Note: the PDK is modified. The flow below ran on ASAP7 with modified .lib files, in which the cells' delays, pin capacitances and power were randomly rescaled. The results are therefore not those of the original ASAP7. The other PDK files (.lef, .gds, wire RC) are unchanged.

[src/rtl/cc_pkg.sv]
// Shared sizing helpers and parameter legality checks for the receive-side
// unpacker and its storage.
package cc_pkg;

  function automatic int ratio(input int size, input int out_size);
    return size / out_size;
  endfunction

  // Bit width able to index n distinct values; never narrower than 1.
  function automatic int width_of(input int n);
    return (n <= 1) ? 1 : $clog2(n);
  endfunction

  function automatic bit params_ok(input int size, input int out_size, input int depth);
    return (out_size > 0) && (size % out_size == 0) && (size / out_size >= 1) &&
           (depth >= 2) && ((depth & (depth - 1)) == 0);
  endfunction

endpackage

[src/rtl/cc_fifo_mem.sv]
// DEPTH x SIZE word storage: one synchronous write port and an asynchronous
// read of the entry addressed by the read pointer. Contents are never reset.
module cc_fifo_mem
  import cc_pkg::*;
#(
  parameter int SIZE  = 32,
  parameter int DEPTH = 4
) (
  input  logic                         clk,
  input  logic                         wr_en,
  input  logic [width_of(DEPTH)-1:0]   wr_ptr,
  input  logic [SIZE-1:0]              wr_data,
  input  logic [width_of(DEPTH)-1:0]   rd_ptr,
  output logic [SIZE-1:0]              rd_data
);

  logic [SIZE-1:0] mem [DEPTH];

  always_ff @(posedge clk) begin
    if (wr_en) mem[wr_ptr] <= wr_data;
  end

  assign rd_data = mem[rd_ptr];

endmodule

[src/rtl/cc_rx_unpacker.sv]
// Buffers SIZE-bit words drained from the clock-domain crossing and replays
// each one as SIZE/OUT_SIZE slices, least-significant slice first.
module cc_rx_unpacker
  import cc_pkg::*;
#(
  parameter int SIZE     = 32,
  parameter int OUT_SIZE = 8,
  parameter int DEPTH    = 4
) (
  input  logic                         clk,
  input  logic                         rst,
  input  logic                         flush,
  input  logic [SIZE-1:0]              src_data,
  input  logic                         src_ready,
  output logic                         src_strobe,
  output logic [OUT_SIZE-1:0]          dst_data,
  output logic                         dst_ready,
  output logic                         dst_last,
  input  logic                         dst_strobe,
  output logic [$clog2(DEPTH+1)-1:0]   level
);

  localparam int RATIO   = ratio(SIZE, OUT_SIZE);
  localparam int PTR_W   = width_of(DEPTH);
  localparam int IDX_W   = width_of(RATIO);
  localparam int LEVEL_W = $clog2(DEPTH + 1);
  localparam logic [LEVEL_W-1:0] LEVEL_FULL = LEVEL_W'(DEPTH);
  localparam logic [IDX_W-1:0]   IDX_LAST   = IDX_W'(RATIO - 1);

  if (!params_ok(SIZE, OUT_SIZE, DEPTH)) begin : g_bad_params
    $error("cc_rx_unpacker: SIZE must be a multiple of OUT_SIZE and DEPTH a power of two >= 2");
  end

  logic [PTR_W-1:0]    wr_ptr;
  logic [PTR_W-1:0]    rd_ptr;
  logic [IDX_W-1:0]    idx;
  logic [SIZE-1:0]     head_word;
  logic                full;
  logic                push;
  logic                pop;
  logic                free;
  logic [OUT_SIZE-1:0] slices [RATIO];

  cc_fifo_mem #(
    .SIZE  (SIZE),
    .DEPTH (DEPTH)
  ) u_mem (
    .clk     (clk),
    .wr_en   (push),
    .wr_ptr  (wr_ptr),
    .wr_data (src_data),
    .rd_ptr  (rd_ptr),
    .rd_data (head_word)
  );

  // A full FIFO refuses the word even while its head is being freed; the
  // freed slot opens on the following cycle, keeping src_strobe off dst_strobe.
  assign full       = (level == LEVEL_FULL);
  assign src_strobe = src_ready & ~full & ~flush & ~rst;
  assign push       = src_strobe;

  assign dst_ready  = (level != '0);
  assign dst_last   = dst_ready & (idx == IDX_LAST);
  assign pop        = dst_ready & dst_strobe & ~flush;
  assign free       = pop & (idx == IDX_LAST);

  for (genvar i = 0; i < RATIO; i++) begin : g_slice
    assign slices[i] = head_word[i*OUT_SIZE +: OUT_SIZE];
  end
  assign dst_data = slices[idx];

  always_ff @(posedge clk or posedge rst) begin
    if (rst) begin
      wr_ptr <= '0;
      rd_ptr <= '0;
      idx    <= '0;
      level  <= '0;
    end else if (flush) begin
      wr_ptr <= '0;
      rd_ptr <= '0;
      idx    <= '0;
      level  <= '0;
    end else begin
      if (push) wr_ptr <= wr_ptr + 1'b1;
      if (pop)  idx    <= free ? '0 : idx + 1'b1;
      if (free) rd_ptr <= rd_ptr + 1'b1;
      case ({push, free})
        2'b10:   level <= level + 1'b1;
        2'b01:   level <= level - 1'b1;
        default: level <= level;
      endcase
    end
  end

endmodule
[config.mk]
export PLATFORM = asap7
export DESIGN_NAME = cc_rx_unpacker
export DESIGN_NICKNAME = d
export VERILOG_FILES = /design/src/rtl/cc_pkg.sv /design/src/rtl/cc_fifo_mem.sv /design/src/rtl/cc_rx_unpacker.sv
export SDC_FILE = /design/constraint.sdc
export NUM_CORES = 1
export LEC_CHECK = 0
export CAP_MARGIN = 40
export CORE_AREA = 1 1 15.1 20.9
export CORNER = WC
export CTS_BUF_LIST = BUFx4_ASAP7_75t_R
export DETAILED_ROUTE_END_ITERATION = 10
export DIE_AREA = 0 0 16.1 21.9
export DONT_BUFFER_PORTS = 1
export SYNTH_ARGS = -nofsm -noshare
export SYNTH_HDL_FRONTEND = slang
export SYNTH_SLANG_ARGS = --single-unit
export WC_NLDM_LIB_FILES = /design/modified/asap7sc7p5t_AO_RVT_SS_nldm_211120.lib /design/modified/asap7sc7p5t_INVBUF_RVT_SS_nldm_220122.lib /design/modified/asap7sc7p5t_OA_RVT_SS_nldm_211120.lib /design/modified/asap7sc7p5t_SIMPLE_RVT_SS_nldm_211120.lib /design/modified/asap7sc7p5t_SEQ_RVT_SS_nldm_220123.lib
[constraint.sdc]
# times in ps, capacitances in fF
create_clock -name clk -period 640 [get_ports clk]
set_clock_uncertainty 20 [all_clocks]
set_input_delay 32 -clock clk [delete_from_list [all_inputs] [get_ports clk]]
set_output_delay 32 -clock clk [all_outputs]
set_load 0.5 [all_outputs]
[asap7_excerpts/config.mk]
# Excerpt of asap7/config.mk
# The design's config.mk overrides what is set with ?=.
export DONT_USE_CELLS          = *x1p*_ASAP7* *xp*_ASAP7*
export DONT_USE_CELLS          += SDF* ICG*
export PLACE_DENSITY ?= 0.60
export MIN_ROUTING_LAYER       ?= M2
export MIN_CLK_ROUTING_LAYER   ?= M4
export MAX_ROUTING_LAYER       ?= M7
[asap7_excerpts/tech.lef]
# Excerpt of asap7/lef/asap7_tech_1x_201209.lef
LAYER M2
  TYPE ROUTING ;
  DIRECTION HORIZONTAL ;
  WIDTH 0.018 ;
  PITCH 0.045 0.036 ;
END M2
LAYER M3
  TYPE ROUTING ;
  DIRECTION VERTICAL ;
  PITCH 0.036 ;
  WIDTH 0.018 ;
END M3
LAYER M4
  TYPE ROUTING ;
  DIRECTION HORIZONTAL ;
  PITCH 0.048 ;
  WIDTH 0.024 ;
END M4
LAYER M5
  TYPE ROUTING ;
  DIRECTION VERTICAL ;
  PITCH 0.048 ;
  WIDTH 0.024 ;
END M5
LAYER M6
  TYPE ROUTING ;
  DIRECTION HORIZONTAL ;
  PITCH 0.064 ;
  WIDTH 0.032 ;
END M6
LAYER M7
  TYPE ROUTING ;
  DIRECTION VERTICAL ;
  PITCH 0.064 ;
  WIDTH 0.032 ;
  TYPE ROUTING ;
  DIRECTION VERTICAL ;
END M7
# Excerpt of asap7/lef/asap7sc7p5t_28_R_1x_220121a.lef
SITE asap7sc7p5t
  CLASS CORE ;
  SIZE 0.054 BY 0.270 ;
END asap7sc7p5t
[asap7_excerpts/setRC.tcl]
# Excerpt of asap7/setRC.tcl
# Resistance in kohm and capacitance in fF, per um of wire. Final timing uses extracted values instead.
set_layer_rc -layer M2 -resistance 4.62311E-02 -capacitance 1.84542E-01
set_layer_rc -layer M3 -resistance 3.63251E-02 -capacitance 1.53955E-01
set_layer_rc -layer M4 -resistance 2.03083E-02 -capacitance 1.89434E-01
set_layer_rc -layer M5 -resistance 1.93005E-02 -capacitance 1.71593E-01
set_layer_rc -layer M6 -resistance 1.18619E-02 -capacitance 1.76146E-01
set_layer_rc -layer M7 -resistance 1.25311E-02 -capacitance 1.47030E-01
set_wire_rc -signal -resistance 3.23151E-02 -capacitance 1.73323E-01
set_wire_rc -clock -resistance 5.13971E-02 -capacitance 1.44549E-01
[asap7_excerpts/modified/cells.lib]
/* modified .lib: these are not the original PDK's values */
/* Excerpt of the modified library that the flow read. Cells: for some kinds of gate, the type with
   the most total area after synthesis of run 1. It also covers part of the worst setup path after
   synthesis of run 1. Some of that path's arcs have their delay table, with only the index points
   near the path's slews and loads. Further tables are examples, with their first few index points
   only. All files have the units and conditions of the first. Other cells, attributes and tables
   are omitted. */
/* /design/modified/asap7sc7p5t_AO_RVT_SS_nldm_211120.lib (modified) */
library (asap7sc7p5t_AO_RVT_SS_nldm_211120) {
  delay_model : table_lookup;
  capacitive_load_unit (1,ff);
  leakage_power_unit : "1pW";
  time_unit : "1ps";
  voltage_unit : "1V";
  input_threshold_pct_fall : 50;
  input_threshold_pct_rise : 50;
  nom_voltage : 0.63;
  output_threshold_pct_fall : 50;
  output_threshold_pct_rise : 50;
  slew_lower_threshold_pct_fall : 10;
  slew_lower_threshold_pct_rise : 10;
  slew_upper_threshold_pct_fall : 90;
  slew_upper_threshold_pct_rise : 90;
  lu_table_template (delay_template_7x7_x1) {
    variable_1 : input_net_transition;
    variable_2 : total_output_net_capacitance;
  }
  power_lut_template (power_template_7x7_x1) {
    variable_1 : input_transition_time;
    variable_2 : total_output_net_capacitance;
  }
  cell (AO21x1_ASAP7_75t_R) {
    area : 0.08748;
    leakage_power () {
      value : 2297.62;
    }
    pin (Y) {
      direction : output;
      function : "(A1 * A2) + (B)";
      max_capacitance : 46.08;
      timing () {
        related_pin : "A1";
        timing_sense : positive_unate;
        timing_type : combinational;
        cell_fall (delay_template_7x7_x1) {
          index_1 ("20, 40");
          index_2 ("0.72, 1.44, 2.88");
          values ( \
            "49.9081, 56.692, 68.3647", \
            "58.7102, 65.5366, 77.2217" \
          );
        }
      }
      internal_power () {
        related_pin : "B";
        when : "(!A1 * !A2)";
        rise_power (power_template_7x7_x1) {
          index_1 ("5, 10, 20");
          index_2 ("0.72, 1.44");
          values ( \
            "0.0776134, 0.0801594", \
            "0.0753652, 0.0780098", \
            "0.0712316, 0.0735715" \
          );
        }
      }
    }
    pin (A1) {
      direction : input;
      capacitance : 0.463055;
    }
    pin (A2) {
      direction : input;
      capacitance : 0.475427;
    }
    pin (B) {
      direction : input;
      capacitance : 0.476227;
    }
  }
}
/* /design/modified/asap7sc7p5t_INVBUF_RVT_SS_nldm_220122.lib (modified) */
library (asap7sc7p5t_INVBUF_RVT_SS_nldm_211120) {
  lu_table_template (delay_template_7x7_x1) {
    variable_1 : input_net_transition;
    variable_2 : total_output_net_capacitance;
  }
  cell (BUFx2_ASAP7_75t_R) {
    area : 0.0729;
    leakage_power () {
      value : 5261.66;
    }
    pin (Y) {
      direction : output;
      function : "A";
      max_capacitance : 92.16;
    }
    pin (A) {
      direction : input;
      capacitance : 0.390005;
    }
  }
  cell (BUFx6f_ASAP7_75t_R) {
    area : 0.1458;
    pin (Y) {
      direction : output;
      function : "A";
      max_capacitance : 184.32;
      timing () {
        related_pin : "A";
        timing_sense : positive_unate;
        timing_type : combinational;
        cell_fall (delay_template_7x7_x1) {
          index_1 ("20, 40");
          index_2 ("2.88, 5.76, 11.52");
          values ( \
            "36.2983, 40.5626, 47.676", \
            "44.9679, 49.2612, 56.3374" \
          );
        }
      }
    }
    pin (A) {
      direction : input;
      capacitance : 0.861815;
    }
  }
  cell (INVx1_ASAP7_75t_R) {
    area : 0.04374;
    leakage_power () {
      value : 1598.18;
    }
    pin (Y) {
      direction : output;
      function : "!A";
      max_capacitance : 46.08;
      timing () {
        related_pin : "A";
        timing_sense : negative_unate;
        timing_type : combinational;
        cell_rise (delay_template_7x7_x1) {
          index_1 ("5, 10");
          index_2 ("0.72, 1.44, 2.88");
          values ( \
            "9.83667, 14.4771, 23.6399", \
            "11.5884, 16.2608, 25.4342" \
          );
        }
      }
    }
    pin (A) {
      direction : input;
      capacitance : 0.532465;
    }
  }
}
/* /design/modified/asap7sc7p5t_OA_RVT_SS_nldm_211120.lib (modified) */
library (asap7sc7p5t_OA_RVT_SS_nldm_211120) {
  lu_table_template (delay_template_7x7_x1) {
    variable_1 : input_net_transition;
    variable_2 : total_output_net_capacitance;
  }
  power_lut_template (power_template_7x7_x1) {
    variable_1 : input_transition_time;
    variable_2 : total_output_net_capacitance;
  }
  cell (OA211x2_ASAP7_75t_R) {
    area : 0.11664;
    leakage_power () {
      value : 4287.42;
    }
    pin (Y) {
      direction : output;
      function : "(A1 * B * C) + (A2 * B * C)";
      max_capacitance : 92.16;
      internal_power () {
        related_pin : "C";
        when : "(!A1 * A2 * B)";
        rise_power (power_template_7x7_x1) {
          index_1 ("5, 10");
          index_2 ("1.44, 2.88, 5.76");
          values ( \
            "0.119689, 0.122826, 0.127285", \
            "0.119127, 0.122272, 0.126773" \
          );
        }
      }
    }
    pin (A1) {
      direction : input;
      capacitance : 0.343914;
    }
    pin (A2) {
      direction : input;
      capacitance : 0.365866;
    }
    pin (B) {
      direction : input;
      capacitance : 0.277356;
    }
    pin (C) {
      direction : input;
      capacitance : 0.285119;
    }
  }
  cell (OA21x2_ASAP7_75t_R) {
    area : 0.10206;
    pin (Y) {
      direction : output;
      function : "(A1 * B) + (A2 * B)";
      max_capacitance : 92.16;
      timing () {
        related_pin : "A2";
        timing_sense : positive_unate;
        timing_type : combinational;
        cell_rise (delay_template_7x7_x1) {
          index_1 ("20, 40, 80");
          index_2 ("1.44, 2.88");
          values ( \
            "44.7517, 52.2213", \
            "52.9676, 60.4049", \
            "65.6637, 73.2341" \
          );
        }
      }
    }
    pin (A1) {
      direction : input;
      capacitance : 0.389884;
    }
    pin (A2) {
      direction : input;
      capacitance : 0.412622;
    }
    pin (B) {
      direction : input;
      capacitance : 0.404022;
    }
  }
}
/* /design/modified/asap7sc7p5t_SIMPLE_RVT_SS_nldm_211120.lib (modified) */
library (asap7sc7p5t_SIMPLE_RVT_SS_nldm_211120) {
  lu_table_template (delay_template_7x7_x1) {
    variable_1 : input_net_transition;
    variable_2 : total_output_net_capacitance;
  }
  cell (AND3x1_ASAP7_75t_R) {
    area : 0.08748;
    pin (Y) {
      direction : output;
      function : "(A * B * C)";
      max_capacitance : 46.08;
      timing () {
        related_pin : "C";
        timing_sense : positive_unate;
        timing_type : combinational;
        cell_fall (delay_template_7x7_x1) {
          index_1 ("40, 80, 160");
          index_2 ("1.44, 2.88");
          values ( \
            "53.4531, 63.8168", \
            "66.346, 77.0032", \
            "83.1624, 94.2378" \
          );
        }
      }
    }
    pin (A) {
      direction : input;
      capacitance : 0.504775;
    }
    pin (B) {
      direction : input;
      capacitance : 0.470242;
    }
    pin (C) {
      direction : input;
      capacitance : 0.469516;
    }
  }
  cell (AND4x1_ASAP7_75t_R) {
    area : 0.10206;
    leakage_power () {
      value : 3472.33;
    }
    pin (Y) {
      direction : output;
      function : "(A * B * C * D)";
      max_capacitance : 46.08;
    }
    pin (A) {
      direction : input;
      capacitance : 0.508816;
    }
    pin (B) {
      direction : input;
      capacitance : 0.470066;
    }
    pin (C) {
      direction : input;
      capacitance : 0.466724;
    }
    pin (D) {
      direction : input;
      capacitance : 0.484363;
    }
  }
  cell (NAND2x1_ASAP7_75t_R) {
    area : 0.08748;
    leakage_power () {
      value : 1631.84;
    }
    pin (Y) {
      direction : output;
      function : "(!A) + (!B)";
      max_capacitance : 46.08;
      timing () {
        related_pin : "A";
        timing_sense : negative_unate;
        timing_type : combinational;
        cell_rise (delay_template_7x7_x1) {
          index_1 ("5, 10");
          index_2 ("0.72, 1.44");
          values ( \
            "12.8318, 16.9005", \
            "14.2412, 18.345" \
          );
        }
      }
    }
    pin (A) {
      direction : input;
      capacitance : 0.749168;
    }
    pin (B) {
      direction : input;
      capacitance : 0.7488;
    }
  }
  cell (NOR2x1_ASAP7_75t_R) {
    area : 0.08748;
    leakage_power () {
      value : 2853.84;
    }
    pin (Y) {
      direction : output;
      function : "(!A * !B)";
      max_capacitance : 46.08;
      timing () {
        related_pin : "A";
        timing_sense : negative_unate;
        timing_type : combinational;
        cell_rise (delay_template_7x7_x1) {
          index_1 ("5, 10");
          index_2 ("0.72, 1.44, 2.88");
          values ( \
            "12.2713, 16.3634, 24.4583", \
            "13.7076, 17.83, 25.9582" \
          );
        }
      }
    }
    pin (A) {
      direction : input;
      capacitance : 0.883793;
    }
    pin (B) {
      direction : input;
      capacitance : 0.898315;
    }
  }
  cell (OR3x1_ASAP7_75t_R) {
    area : 0.08748;
    leakage_power () {
      value : 2523.65;
    }
    pin (Y) {
      direction : output;
      function : "(A) + (B) + (C)";
      max_capacitance : 46.08;
    }
    pin (A) {
      direction : input;
      capacitance : 0.532704;
    }
    pin (B) {
      direction : input;
      capacitance : 0.495576;
    }
    pin (C) {
      direction : input;
      capacitance : 0.496081;
    }
  }
  cell (OR4x1_ASAP7_75t_R) {
    area : 0.10206;
    pin (Y) {
      direction : output;
      function : "(A) + (B) + (C) + (D)";
      max_capacitance : 46.08;
      timing () {
        related_pin : "D";
        timing_sense : positive_unate;
        timing_type : combinational;
        cell_fall (delay_template_7x7_x1) {
          index_1 ("20, 40, 80");
          index_2 ("0.72, 1.44");
          values ( \
            "56.7197, 62.7218", \
            "59.7472, 65.7562", \
            "64.9552, 71.0408" \
          );
        }
      }
    }
    pin (A) {
      direction : input;
      capacitance : 0.537368;
    }
    pin (B) {
      direction : input;
      capacitance : 0.494584;
    }
    pin (C) {
      direction : input;
      capacitance : 0.490677;
    }
    pin (D) {
      direction : input;
      capacitance : 0.509198;
    }
  }
  cell (TIEHIx1_ASAP7_75t_R) {
    area : 0.04374;
    leakage_power () {
      value : 1.9862;
    }
    pin (H) {
      direction : output;
      function : "1";
    }
  }
  cell (XNOR2x2_ASAP7_75t_R) {
    area : 0.16038;
    leakage_power () {
      value : 8855.89;
    }
    pin (Y) {
      direction : output;
      function : "(A * B) + (!A * !B)";
      max_capacitance : 92.16;
      timing () {
        related_pin : "A";
        timing_sense : positive_unate;
        timing_type : combinational;
        when : "B";
        cell_rise (delay_template_7x7_x1) {
          index_1 ("5, 10");
          index_2 ("1.44, 2.88");
          values ( \
            "37.0598, 43.8992", \
            "38.5978, 45.4396" \
          );
        }
      }
    }
    pin (A) {
      direction : input;
      capacitance : 0.721753;
    }
    pin (B) {
      direction : input;
      capacitance : 0.687033;
    }
  }
}
/* /design/modified/asap7sc7p5t_SEQ_RVT_SS_nldm_220123.lib (modified) */
library (asap7sc7p5t_SEQ_RVT_SS_nldm_220123) {
  lu_table_template (delay_template_7x7) {
    variable_1 : input_net_transition;
    variable_2 : total_output_net_capacitance;
  }
  power_lut_template (passive_power_template_7x1) {
    variable_1 : input_transition_time;
  }
  cell (DFFASRHQNx1_ASAP7_75t_R) {
    area : 0.37908;
    pin (QN) {
      direction : output;
      function : "IQN";
      max_capacitance : 46.08;
      timing () {
        related_pin : "CLK";
        timing_sense : non_unate;
        timing_type : rising_edge;
        cell_fall (delay_template_7x7) {
          index_1 ("5, 10");
          index_2 ("1.44, 2.88, 5.76, 11.52");
          values ( \
            "119.299, 138.179, 165.511, 208.956", \
            "121.764, 140.648, 167.96, 211.454" \
          );
        }
      }
    }
    pin (CLK) {
      direction : input;
      capacitance : 0.299448;
    }
    pin (D) {
      direction : input;
      capacitance : 0.36419;
    }
    pin (RESETN) {
      direction : input;
      capacitance : 0.485777;
    }
    pin (SETN) {
      direction : input;
      capacitance : 0.708223;
    }
    ff (IQN,IQNN) {
      clear : "!SETN";
      clocked_on : "CLK";
      next_state : "!D";
      preset : "!RESETN";
    }
  }
  cell (DFFHQNx1_ASAP7_75t_R) {
    area : 0.2916;
    leakage_power () {
      value : 4344.57;
    }
    pin (QN) {
      direction : output;
      function : "IQN";
      max_capacitance : 46.08;
    }
    pin (CLK) {
      direction : input;
      capacitance : 0.30818;
      internal_power () {
        when : "(!D * !QN)";
        fall_power (passive_power_template_7x1) {
          index_1 ("5, 10, 20");
          values ( \
            "0.473867, 0.471659, 0.467357" \
          );
        }
      }
    }
    pin (D) {
      direction : input;
      capacitance : 0.362061;
    }
    ff (IQN,IQNN) {
      clocked_on : "CLK";
      next_state : "!D";
    }
  }
}
The following results are with the modified .lib, not the original.
Cells and area after synthesis of run 1, for the excerpt's cell types
cells by type
  cell type                      number  total area (µm²)
  DFFHQNx1                       128     37.325
  AO21x1                         82      7.173
  OA211x2                        57      6.648
  NAND2x1                        68      5.949
  NOR2x1                         66      5.774
  AND4x1                         56      5.715
  BUFx2                          47      3.426
  DFFASRHQNx1                    9       3.412
  INVx1                          70      3.062
  OR3x1                          26      2.274
  OA21x2                         18      1.837
  AND3x1                         14      1.225
  XNOR2x2                        3       0.481
  BUFx6f                         3       0.437
  OR4x1                          2       0.204
  TIEHIx1                        1       0.044
  types not in the excerpt (13)  112     13.268
  total                          762     98.255

Cell delays on the worst setup path before layout of run 1
Ideal clock, no wire load.

launch
  path type = register to register
  launch clock arrival = 0.0 ps

arcs
  cell type    timing arc  edge in and out  slew at the input (ps)  fanout  load capacitance (fF)  cell delay (ps)
  DFFASRHQNx1  CLK->QN     rise->fall       0.0                     5       4.00                   146.3
  AND3x1       C->Y        fall->fall       93.9                    4       2.03                   73.7
  OR4x1        D->Y        fall->fall       37.9                    1       0.86                   60.6
  BUFx6f       A->Y        fall->fall       23.4                    8       5.17                   41.2
  AO21x1       A1->Y       fall->fall       20.4                    2       1.25                   55.1
  AOI21x1      A2->Y       fall->rise       30.0                    1       0.41                   27.3
  OA21x2       A2->Y       rise->rise       52.4                    1       0.45                   51.8
  BUFx3        A->Y        rise->rise       17.4                    1       0.36                   29.4

at the end point
  data arrival time = 485.4 ps
  data required time = 575.5 ps
  path slack = 90.1 ps

The following results are with the modified .lib, not the original.
==> summary.md, run 1 <==
| Metric | Value |
|---|---|
| Total track usage | `under 10%` |
| Clock tree buffer depth | `2` |
| Outcome | `finished with violations` |
| First-pass GRT wire length | `between 3000 and 4000 microns` |
| Total Routed Length | `about 2200 microns` |
| Comb power frac | `between 20% and 30%` |
| Clock Tree Root | `BUFx4` |
| CTS tree | `built` |
| Core box area | `276.7 sq um` |
| Post-synthesis cell area | `approximately 98 sq um` |
| Peak supply drop | `about 1.2 mV` |
| Reg-to-reg endpoint | `level[2]$_DFFE_PP0P_` |
| Worst setup margin | `-21.35 ps` |
| R2R setup slack | `between 10 and 15 ps` |
| Worst Hold End | `rd_ptr[1]$_DFFE_PP0P_` |
| Number of global-route vias before repair | `between 6,000 and 7,000` |
| CP Capture Type | `primary output` |
| Hpwl dp | `1348 microns` |
| Pre-CTS WS | `roughly 45 ps` |
| Vias/cell | `around 6.7` |
| RSZ-0062 raised after global routing | `yes` |
| Share of layout cells above drive strength 1 | `between 40% and 50%` |
| Util after Layout | `between 40% and 50%` |
| Worst-path maximum fanout | `18` |
| Hold Crit Class | `input pin to register` |
| Final hold vios | `0` |
| Sink Count | `~140` |
| Period Utilization, post-route | `103.3%` |
| Area grow syn2layout | `17.75%` |
| Max-Cap Viols | `0` |
| DRC Markers | `0` |
| Clock share of power | `19.8%` |
| Violated checks | `setup timing` |
| Worst-case reg-to-reg path depth | `8` |
| FP Rows | `between 70 and 80` |
| Sw Ratio | `between 20% and 30%` |
| PD cells | `approximately 4000 nW/um^2` |
| M3 Resource Use GR | `~17%` |
| Net Switching | `111.4 uW` |
| Busiest grt layer | `M3` |
| Seq pwr share | `between 50% and 60%` |
| Slew Limit Fails | `0` |
| Slew headroom | `between 30% and 40%` |
| Setup Viol. Count Final | `8` |
| GR Util M2 | `approximately 16%` |
| Peak Freq | `roughly 1500 MHz` |
| Worst path arrival time | `approximately 610 ps` |
| Cells after synthesis | `about 760` |
| CP Launch Type | `register` |
| Max incr delay on CP | `118 ps` |
| Reg clk slew, reported paths | `about 37 ps` |
| Register area | `between 40 and 50 sq um` |
| Grt ovf | `0` |
| CP Cell Sequence | `BUFx6f, BUFx12f, NAND2x1, OA211x2, OR3x1, AND3x1, AO21x1` |
| H-Tree Level Count | `4` |
| RePlAce Congestion | `~0.55` |
| Data required time of the worst path | `588 ps` |
| Worst Tran Pin Value | `roughly 220 ps` |
| Area of the multi-input gates | `approximately 47 sq um` |
| Worst Hold Launch | `flush` |
| PortBufs | `0` |
| Critical path class | `register to primary output` |
| # IOs | `51` |
| Worst r2r src | `level[1]$_DFFE_PP0P_` |
| WL per Instance | `between 2 and 2.5 microns` |
| Drt pass-1 iters | `4` |
| GR M4 Demand/Resource | `about 1.7%` |
| Largest net degree at the start of global routing | `between 40 and 50` |
| Fill count | `about 1,500` |
| Die area | `approximately 350 sq um` |
| Initial DRC count | `about 170` |
| Final net count | `about 950` |
| # diodes | `0` |
| Clock Latency Late Sink | `roughly 130 ps` |
| WHS Path Cells | `6` |
| Antenna violation net count after detailed routing | `0` |
| Synth warn | `1` |
| Yosys cell types | `29` |
| Internal power | `346.4 uW` |
| Vias | `7,166` |
| Final Power | `~460 uW` |
| Leakage | `approximately 3000 nW` |
| Die width | `between 15 and 20 microns` |
| Seq/Total Area, Yosys | `roughly two fifths` |
| Minimum clock period | `661.3 ps` |
| Hold WS | `11.33 ps` |
| Yosys reg bits | `137` |
| Total CTS buffers | `17` |
| Avg Cell Area, Syn | `0.1289 sq um` |
| Effective utilization at floorplan | `35.51%` |
| Die height | `around 22 microns` |
| Slowest library cell on the worst path | `DFFASRHQNx1` |
## flip-flops by register name (all words and copies together), names as in the netlist
signal	count
level	3
rd_ptr	2
wr_ptr	2
idx	2
u_mem.mem	128
## worst max-delay path: cells and delay by family (launching register included)
| kind | cells | cell delay [ps] |
|---|---|---|
| compound gates | 2 | 130 |
| buf+inv | 2 | 104 |
| flops | 1 | 118 |
| simple gates | 3 | 116 |
## power by group through the flow
stage | logic [mW] | registers [mW] | clock network [mW]
floorplan | 0.0777 | 0.274 | 0
global placement | 0.0847 | 0.276 | 0
detailed placement | 0.0852 | 0.275 | 0
CTS | 0.101 | 0.267 | 0.0929
global route | 0.109 | 0.269 | 0.0987
finish | 0.102 | 0.267 | 0.0913
## worst max-delay path by stage
stage                     cells past startpoint                          to  slack (ps)                   from
final                                         7                 dst_data[2]         -21  rd_ptr[0]$_DFFE_PP0P_
after global routing                          7                 dst_data[7]         -44  rd_ptr[0]$_DFFE_PP0P_
after CTS                                     7                 dst_data[3]         -24  rd_ptr[0]$_DFFE_PP0P_
after detailed placement                      5  u_mem.mem[2][15]$_DFFE_PP_          45   level[0]$_DFFE_PP0P_
after global placement                        5  u_mem.mem[2][10]$_DFFE_PP_          51   level[0]$_DFFE_PP0P_
after floorplan                               7        level[1]$_DFFE_PP0P_          90   level[1]$_DFFE_PP0P_
## cells in the final DEF, fill, tap and decap left out, types with 5 or more instances in the layout
cell type	n
AND2x2	10
AND3x1	14
AND4x1	56
AO21x1	82
AO21x2	56
BUFx12f	6
BUFx2	172
BUFx4	18
BUFx6f	26
DFFASRHQNx1	9
DFFHQNx1	128
INVx1	68
INVx2	10
INVx3	5
NAND2x1	67
NOR2x1	66
OA211x2	57
OA21x2	18
OAI21x1	10
OR3x1	26
TIEHIx1	9
## per-stage QoR
step                setup TNS, ps  std cells  cell area [sq um]
floorplan                       0        770              98.60
detailed placement              0        861              98.18
finish                     -110.7       1075              115.7
global route               -311.1       1075              115.7
CTS                        -154.1       1058              113.8
global placement                0        861              98.18
## per-layer routing
metal / up-vias / wire, microns
M1: 2888 / -
M2: 3966 / 867
M3: 264 / 1179
M4: 48 / 119
M5: 0 / 48
M6: 0 / 0
M7: - / 0
## cell type report
type                    instances  area share (%)
clock inverters                14          0.7561
tie cells                       9          0.3403
multi-input cells             477           40.24
well taps                     146           3.680
repair buffers                204           15.48
flip-flops and latches        137           35.21
clock buffers                  18           1.588
inverters                      70           2.710
## timing repair
action / CTS / global route
cloned: 2 / 1
setup buffers: 3 / 4
resized for setup: 14 / 5
pin swaps: 7 / 1
hold buffers: 160 / 12
endpoints found under the setup margin: 8 / 13
endpoints found under the hold margin: 146 / 19
## Yosys cell counts (all sizes together)
master	instances	area share [%]
AO21	138	13
DFFHQN	128	38
BUF	77	8.1
INV	70	3.1
NAND2	69	6.2
NOR2	66	5.9
OA211	57	6.8
AND4	56	5.8
OR3	26	2.3
OA21	18	1.9
AND3	16	1.5
AND2	10	0.89
OAI21	10	1.2
DFFASRHQN	9	3.5
XNOR2	3	0.49
NAND3	2	0.59
OR4	2	0.21
AOI21	1	0.12
NOR3	1	0.16
OR2	1	0.089
TIEHI	1	0.045
XOR2	1	0.16
## cells by family after synthesis
logic type,count (synthesis),share of synthesized area (%)
and+or+nand+nor,249,23.61
other,1,0.04452
buffers and inverters,147,11.17
xor gates and xnor gates,4,0.6529
DFF,137,41.46
AOI/OAI and AO/OA,224,23.06
Power figures use the tool's default switching activity.
==> inputs of run 2 (changes only) <==
CORE_AREA = 1 1 12 16.5   (was 1 1 15.1 20.9)
DIE_AREA = 0 0 13 17.5   (was 0 0 16.1 21.9)
PLACE_DENSITY = 0.77   (was unset)
The following results are with the modified .lib, not the original.
==> run 2 against run 1 <==
Against the previous run:
- the flow still finishes with violations (setup timing)
- largest cell class unchanged
- combinational power is essentially flat
- cell count shrank 2.2%
- critical endpoint is now dst_data[4]
- critical path depth shrank 1
- first-iteration DRC count grew 4.0%
==> summary.md, run 2 (synthesized netlist as in run 1, its figures left out) <==
| Metric | Value |
|---|---|
| Worst Hold Launch | `src_data[4]` |
| Largest register FFs | `roughly 130` |
| Placed cell count | `829` |
| Most common cell after layout, fill and taps aside | `BUFx2` |
| Critical path class | `register to primary output` |
| Commonest non-fill, non-tap cells in the layout | `BUFx2 (181), DFFHQNx1 (128), AO21x1 (82)` |
| First-pass GRT wire length | `between 3000 and 4000 microns` |
| Outcome | `finished with violations` |
| Pre-CTS WS | `~64 ps` |
| RePlAce Congestion | `0.5485` |
| FP Rows | `57` |
| Number of global-route vias before repair | `7,158` |
| Die width | `13 microns` |
| CP Capture Type | `primary output` |
| Area grow syn2layout | `17.09%` |
| Initial DRC count | `180` |
| PortBufs | `0` |
| CP Cell Sequence | `BUFx6f, BUFx4f, OA211x2, OR3x1, AND3x1, AO21x1` |
| Worst Tran Pin Value | `between 200 and 250 ps` |
| Clock tree buffer depth | `2` |
| Leakage | `a little under 3000 nW` |
| Antenna violation net count after detailed routing | `0` |
| CTS tree | `built` |
| Die height | `about 18 microns` |
| Total track usage | `about an eighth` |
| Largest net degree at the start of global routing | `42` |
| Peak Freq | `around 1500 MHz` |
| Sink Count | `~140` |
| Setup Viol. Count Final | `8` |
| Largest register by flop count | `u_mem.mem` |
| Period Utilization, post-route | `107.1%` |
| Vias | `7,600` |
| # diodes | `0` |
| Hpwl dp | `between 1000 and 1500 microns` |
| Clock Latency Late Sink | `around 130 ps` |
| M3 Resource Use GR | `28.53%` |
| Share of layout cells above drive strength 1 | `about 42%` |
| DRC Markers | `0` |
| Effective utilization at floorplan | `between 50 and 60%` |
| PD cells | `~4100 nW/um^2` |
| CP startpoint | `rd_ptr[0]$_DFFE_PP0P_` |
| CP top delay family | `flip-flops` |
| Max incr delay on CP | `145 ps` |
| Fill count | `between 800 and 900` |
| Final hold vios | `0` |
| Vias/cell | `7.231` |
| Data required time of the worst path | `a little under 600 ps` |
| Max-Cap Viols | `0` |
| Util after Layout | `between 60 and 70%` |
| # IOs | `51` |
| RSZ-0062 raised after global routing | `yes` |
| Busiest grt layer | `M3` |
| Worst r2r src | `level[1]$_DFFE_PP0P_` |
| H-Tree Level Count | `4` |
| CP Launch Type | `register` |
| Layout Cells excl Fill | `1,051` |
| GR Util M2 | `roughly 24%` |
| Worst path arrival time | `roughly 630 ps` |
| Die area | `roughly 230 sq um` |
| GR M4 Demand/Resource | `2.764%` |
| WL per Instance | `between 2 and 2.5 microns` |
| Drt pass-1 iters | `4` |
| Bufs and invs on worst path | `2` |
| Grt ovf | `0` |
| Peak supply drop | `around 2.2 mV` |
| Slew Limit Fails | `0` |
| Total CTS buffers | `17` |
| Slew headroom | `about 29%` |
| Clock Tree Root | `BUFx4` |
| Hold Crit Class | `input pin to register` |
| Slowest library cell on the worst path | `DFFASRHQNx1` |
| Reg clk slew, reported paths | `around 39 ps` |
| Worst setup margin | `-45.21 ps` |
| Core box area | `about 170 sq um` |
| Violated checks | `setup timing` |
| Final net count | `roughly 960` |
| Total Routed Length | `about 2200 microns` |
| Top Registers | `u_mem.mem x128, level x3` |
| Minimum clock period | `a little under 700 ps` |
| Worst-path maximum fanout | `9` |
## run 2: area by class of cell
| cell class | instances | area, sq um | area share [%] |
|---|---|---|---|
| Multi-Input combinational cell | 477 | 46.55 | 40.46 |
| Sequential cell | 137 | 40.74 | 35.41 |
| Timing Repair Buffer | 212 | 18.11 | 15.74 |
| Tap cell | 114 | 3.324 | 2.889 |
| Inverter | 70 | 3.106 | 2.699 |
| Clock buffer | 18 | 1.837 | 1.597 |
| Clock inverter | 14 | 0.9914 | 0.8617 |
| Tie cell | 9 | 0.3937 | 0.3422 |
## run 2: repair_timing
item | CTS | global route
endpoints found under the setup margin | 8 | 8
hold buffers | 166 | 15
gates cloned | 7 | 0
gates resized for setup | 20 | 0
pin swaps | 2 | 1
setup buffers | 2 | 0
hold endpoints to repair | 146 | 19
## run 2: worst reg2reg max path, delay by kind of cell, from the launching register on
| kind | cells | stage delay [ps] |
|---|---|---|
| simple gates | 5 | 286 |
| buf+inv | 3 | 133 |
| flops | 1 | 154 |
## run 2: worst paths after layout
path                       cells after the start  slack, ps                        end
setup / recovery                               6        -45                dst_data[4]
hold / removal                                 4         10  u_mem.mem[2][4]$_DFFE_PP_
setup reg to reg                               8         13       level[2]$_DFFE_PP0P_
hold reg to reg                                2         99  u_mem.mem[3][0]$_DFFE_PP_
max in group asynchronous                      7        519      wr_ptr[0]$_DFFE_PP0P_
min in group asynchronous                      7         42       level[0]$_DFFE_PP0P_
## run 2: metrics by stage
step / hold WS, ps / TNS [ps] / area (sq um) / power [mW]
after floorplan: -8.144 / 0 / 98.60 / 0.3517
final: 9.864 / -326.6 / 115.1 / 0.4663
after CTS: 0.004760 / -196.9 / 114.0 / 0.4632
after global routing: 2.434 / -470.3 / 115.1 / 0.4778
after detailed placement: -1.574 / 0 / 97.23 / 0.3606
after global placement: -2.190 / 0 / 97.23 / 0.3585
## run 2: metal layers
metal / wire (microns) / vias up / share of wire, %
M1: - / 2904 / -
M5: 61 / 0 / 2.7
M3: 1242 / 513 / 56
M2: 713 / 4113 / 32
M7: 0 / - / 0
M4: 218 / 70 / 9.8
M6: 0 / 0 / 0
## run 2: power breakdown
| group | total (mW) | leakage (nW) | internal, mW | switching (mW) |
|---|---|---|---|---|
| Clock | 0.0949 | 115 | 0.0344 | 0.0603 |
| Combinational | 0.104 | 2300 | 0.0615 | 0.0403 |
| Sequential | 0.267 | 550 | 0.252 | 0.0149 |
==> inputs of run 3 (changes only) <==
ABC_CLOCK_PERIOD_IN_PS = 640   (was unset)
SETUP_SLACK_MARGIN = 10.0   (was unset)
The following results are with the modified .lib, not the original.
==> run 3 against run 2 <==
Against the previous run:
- the run still ends with setup timing unresolved
- count of clock-buffer cells in the layout unchanged
- setup slack worse by 0.13 ps
- utilization up 0.086 points
- combinational power about the same
==> summary.md, run 3 (synthesized netlist as in run 1, its figures left out) <==
| Metric | Value |
|---|---|
| Outcome | `finished with violations` |
| Violated checks | `setup timing` |
| Sink Count | `137` |
| Commonest non-fill, non-tap cells in the layout | `BUFx2 (181), DFFHQNx1 (128), AO21x1 (82)` |
| Slew headroom | `between 20% and 30%` |
| Worst path arrival time | `~630 ps` |
| Effective utilization at floorplan | `between 50% and 60%` |
| Fin area | `~120 sq um` |
| Worst-path maximum fanout | `9` |
| Clock share of power | `about 20%` |
| Max-Cap Viols | `0` |
| Max incr delay on CP | `147 ps` |
| Clock tree buffer depth | `2` |
| Worst-case reg-to-reg path depth | `9` |
| Total track usage | `around an eighth` |
| Top Registers | `u_mem.mem x128, level x3` |
| Number of global-route vias before repair | `slightly above 7,000` |
| Setup TNS | `-331.0 ps` |
| CP top delay family | `flip-flops` |
| Vias | `around 7,700` |
| Worst Tran Pin Value | `~230 ps` |
| DRC Markers | `0` |
| Initial DRC count | `between 150 and 200` |
| CP Cell Sequence | `BUFx6f, BUFx4f, OA211x2, OR3x1, AND3x1, AO21x1` |
| WHS Path Cells | `6` |
| Placed cell count | `about 830` |
| Peak Freq | `1459 MHz` |
| Die area | `approximately 230 sq um` |
| Sw Ratio | `24.75%` |
| Drt pass-1 iters | `4` |
| Hold WS | `between 10 and 15 ps` |
| H-Tree Level Count | `4` |
| RePlAce Congestion | `0.5485` |
| Hpwl dp | `1282 microns` |
| Grt ovf | `0` |
| PortBufs | `0` |
| Die height | `around 18 microns` |
| Total Routed Length | `2244 microns` |
| CTS tree | `built` |
| Hold Crit Class | `input pin to register` |
| Largest net degree at the start of global routing | `42` |
| FP Rows | `57` |
| WL per Instance | `2.133 microns` |
| Slowest library cell on the worst path | `DFFASRHQNx1` |
| Comb power frac | `between 20 and 25%` |
| Clock Tree Root | `BUFx4` |
| Bufs and invs on worst path | `2` |
| Final hold vios | `0` |
| Reg clk slew, reported paths | `just under 40 ps` |
| Slew Limit Fails | `0` |
| CP Launch Type | `register` |
| Seq pwr share | `between 50% and 60%` |
| Final Power | `about 470 uW` |
| Share of layout cells above drive strength 1 | `a little over two fifths` |
| Most common cell after layout, fill and taps aside | `BUFx2` |
| Data required time of the worst path | `roughly 590 ps` |
| Peak supply drop | `between 2 and 2.5 mV` |
| Worst setup margin | `-45.33 ps` |
| Period Utilization, post-route | `107.1%` |
| RSZ-0062 raised after global routing | `yes` |
| Setup Viol. Count Final | `8` |
| Critical Path Stages | `6` |
| First-pass GRT wire length | `between 3000 and 4000 microns` |
| Core box area | `approximately 170 sq um` |
| Critical path class | `register to primary output` |
| Layout Cells excl Fill | `about 1,100` |
| Leakage | `between 2000 and 3000 nW` |
| Net Switching | `approximately 120 uW` |
| CP Capture Type | `primary output` |
| Minimum clock period | `just under 700 ps` |
| Die width | `about 13 microns` |
| Post-Place Cell Area | `97.23 sq um` |
| Total CTS buffers | `17` |
| Vias/cell | `around 7.3` |
| Antenna violation net count after detailed routing | `0` |
| # IOs | `51` |
| Largest register FFs | `128` |
| Internal power | `~350 uW` |
| PD cells | `a little over 4000 nW/um^2` |
| Clock Latency Late Sink | `roughly 130 ps` |
| Final net count | `between 900 and 1,000` |
| Largest register by flop count | `u_mem.mem` |
| Area grow syn2layout | `17.24%` |
| # diodes | `0` |
-- run 3: cell types whose count changed in the layout (fill, tap and decap cells not counted) --
cell	delta
BUFx6f	+1
-- run 3: final timing paths --
path / from / endpoint / slack [ps]
hold / removal: flush / rd_ptr[1]$_DFFE_PP0P_ / 11
max in group asynchronous: rst / wr_ptr[0]$_DFFE_PP0P_ / 520
setup reg to reg: level[1]$_DFFE_PP0P_ / level[2]$_DFFE_PP0P_ / 15
hold reg to reg: u_mem.mem[3][0]$_DFFE_PP_ / u_mem.mem[3][0]$_DFFE_PP_ / 99
setup / recovery: rd_ptr[0]$_DFFE_PP0P_ / dst_data[4] / -45
min in group asynchronous: rst / level[0]$_DFFE_PP0P_ / 41
-- run 3: what timing repair did --
action	4_1_cts	5_1_grt
resized for setup	20	0
setup buffers	2	1
endpoints found under the hold margin	146	19
pin swaps	2	1
endpoints found under the setup margin	8	9
hold buffers	166	15
gates cloned	7	0
-- run 3: layout make-up --
class / count / area [sq um]
fill: 851 / 53.51
multi-input combinational: 477 / 46.55
timing repair buffer: 213 / 18.25
clock buffer: 18 / 1.837
inverter: 70 / 3.106
tie: 9 / 0.3937
sequential: 137 / 40.74
clock inverter: 14 / 0.9914
tap: 114 / 3.324
-- run 3: power groups by stage --
stage / logic, mW / clock network [mW] / registers (mW)
floorplan: 0.0777 / 0 / 0.274
global placement: 0.0831 / 0 / 0.275
detailed placement: 0.0848 / 0 / 0.276
CTS: 0.102 / 0.0941 / 0.267
global route: 0.109 / 0.100 / 0.269
finish: 0.104 / 0.0948 / 0.267
-- run 3: through the flow --
step                utilization [%]  setup WS, ps
finish                        68.28        -45.33
global route                  68.28        -59.97
CTS                           67.55        -27.09
detailed placement            57.64         64.09
global placement              57.64         65.37
floorplan                         -         90.10
-- run 3: layer usage --
| layer | routed length (microns) | share of wire, % | track usage, % |
|---|---|---|---|
| M2 | 712 | 32 | 24.28 |
| M3 | 1253 | 56 | 28.53 |
| M4 | 217 | 9.7 | 2.764 |
| M5 | 60 | 2.7 | 2.616 |
| M6 | 0 | 0 | 0 |
| M7 | 0 | 0 | 0 |
-- run 3: worst register-to-register path, stage delays in order (launching register included) --
cell	delay (ps)
DFFASRHQNx1	136
BUFx6f	48
NAND2x2	12
OA211x2	99
BUFx6f	71
AND4x1	59
OR4x1	58
BUFx2	41
NAND2x1	13
BUFx2	34
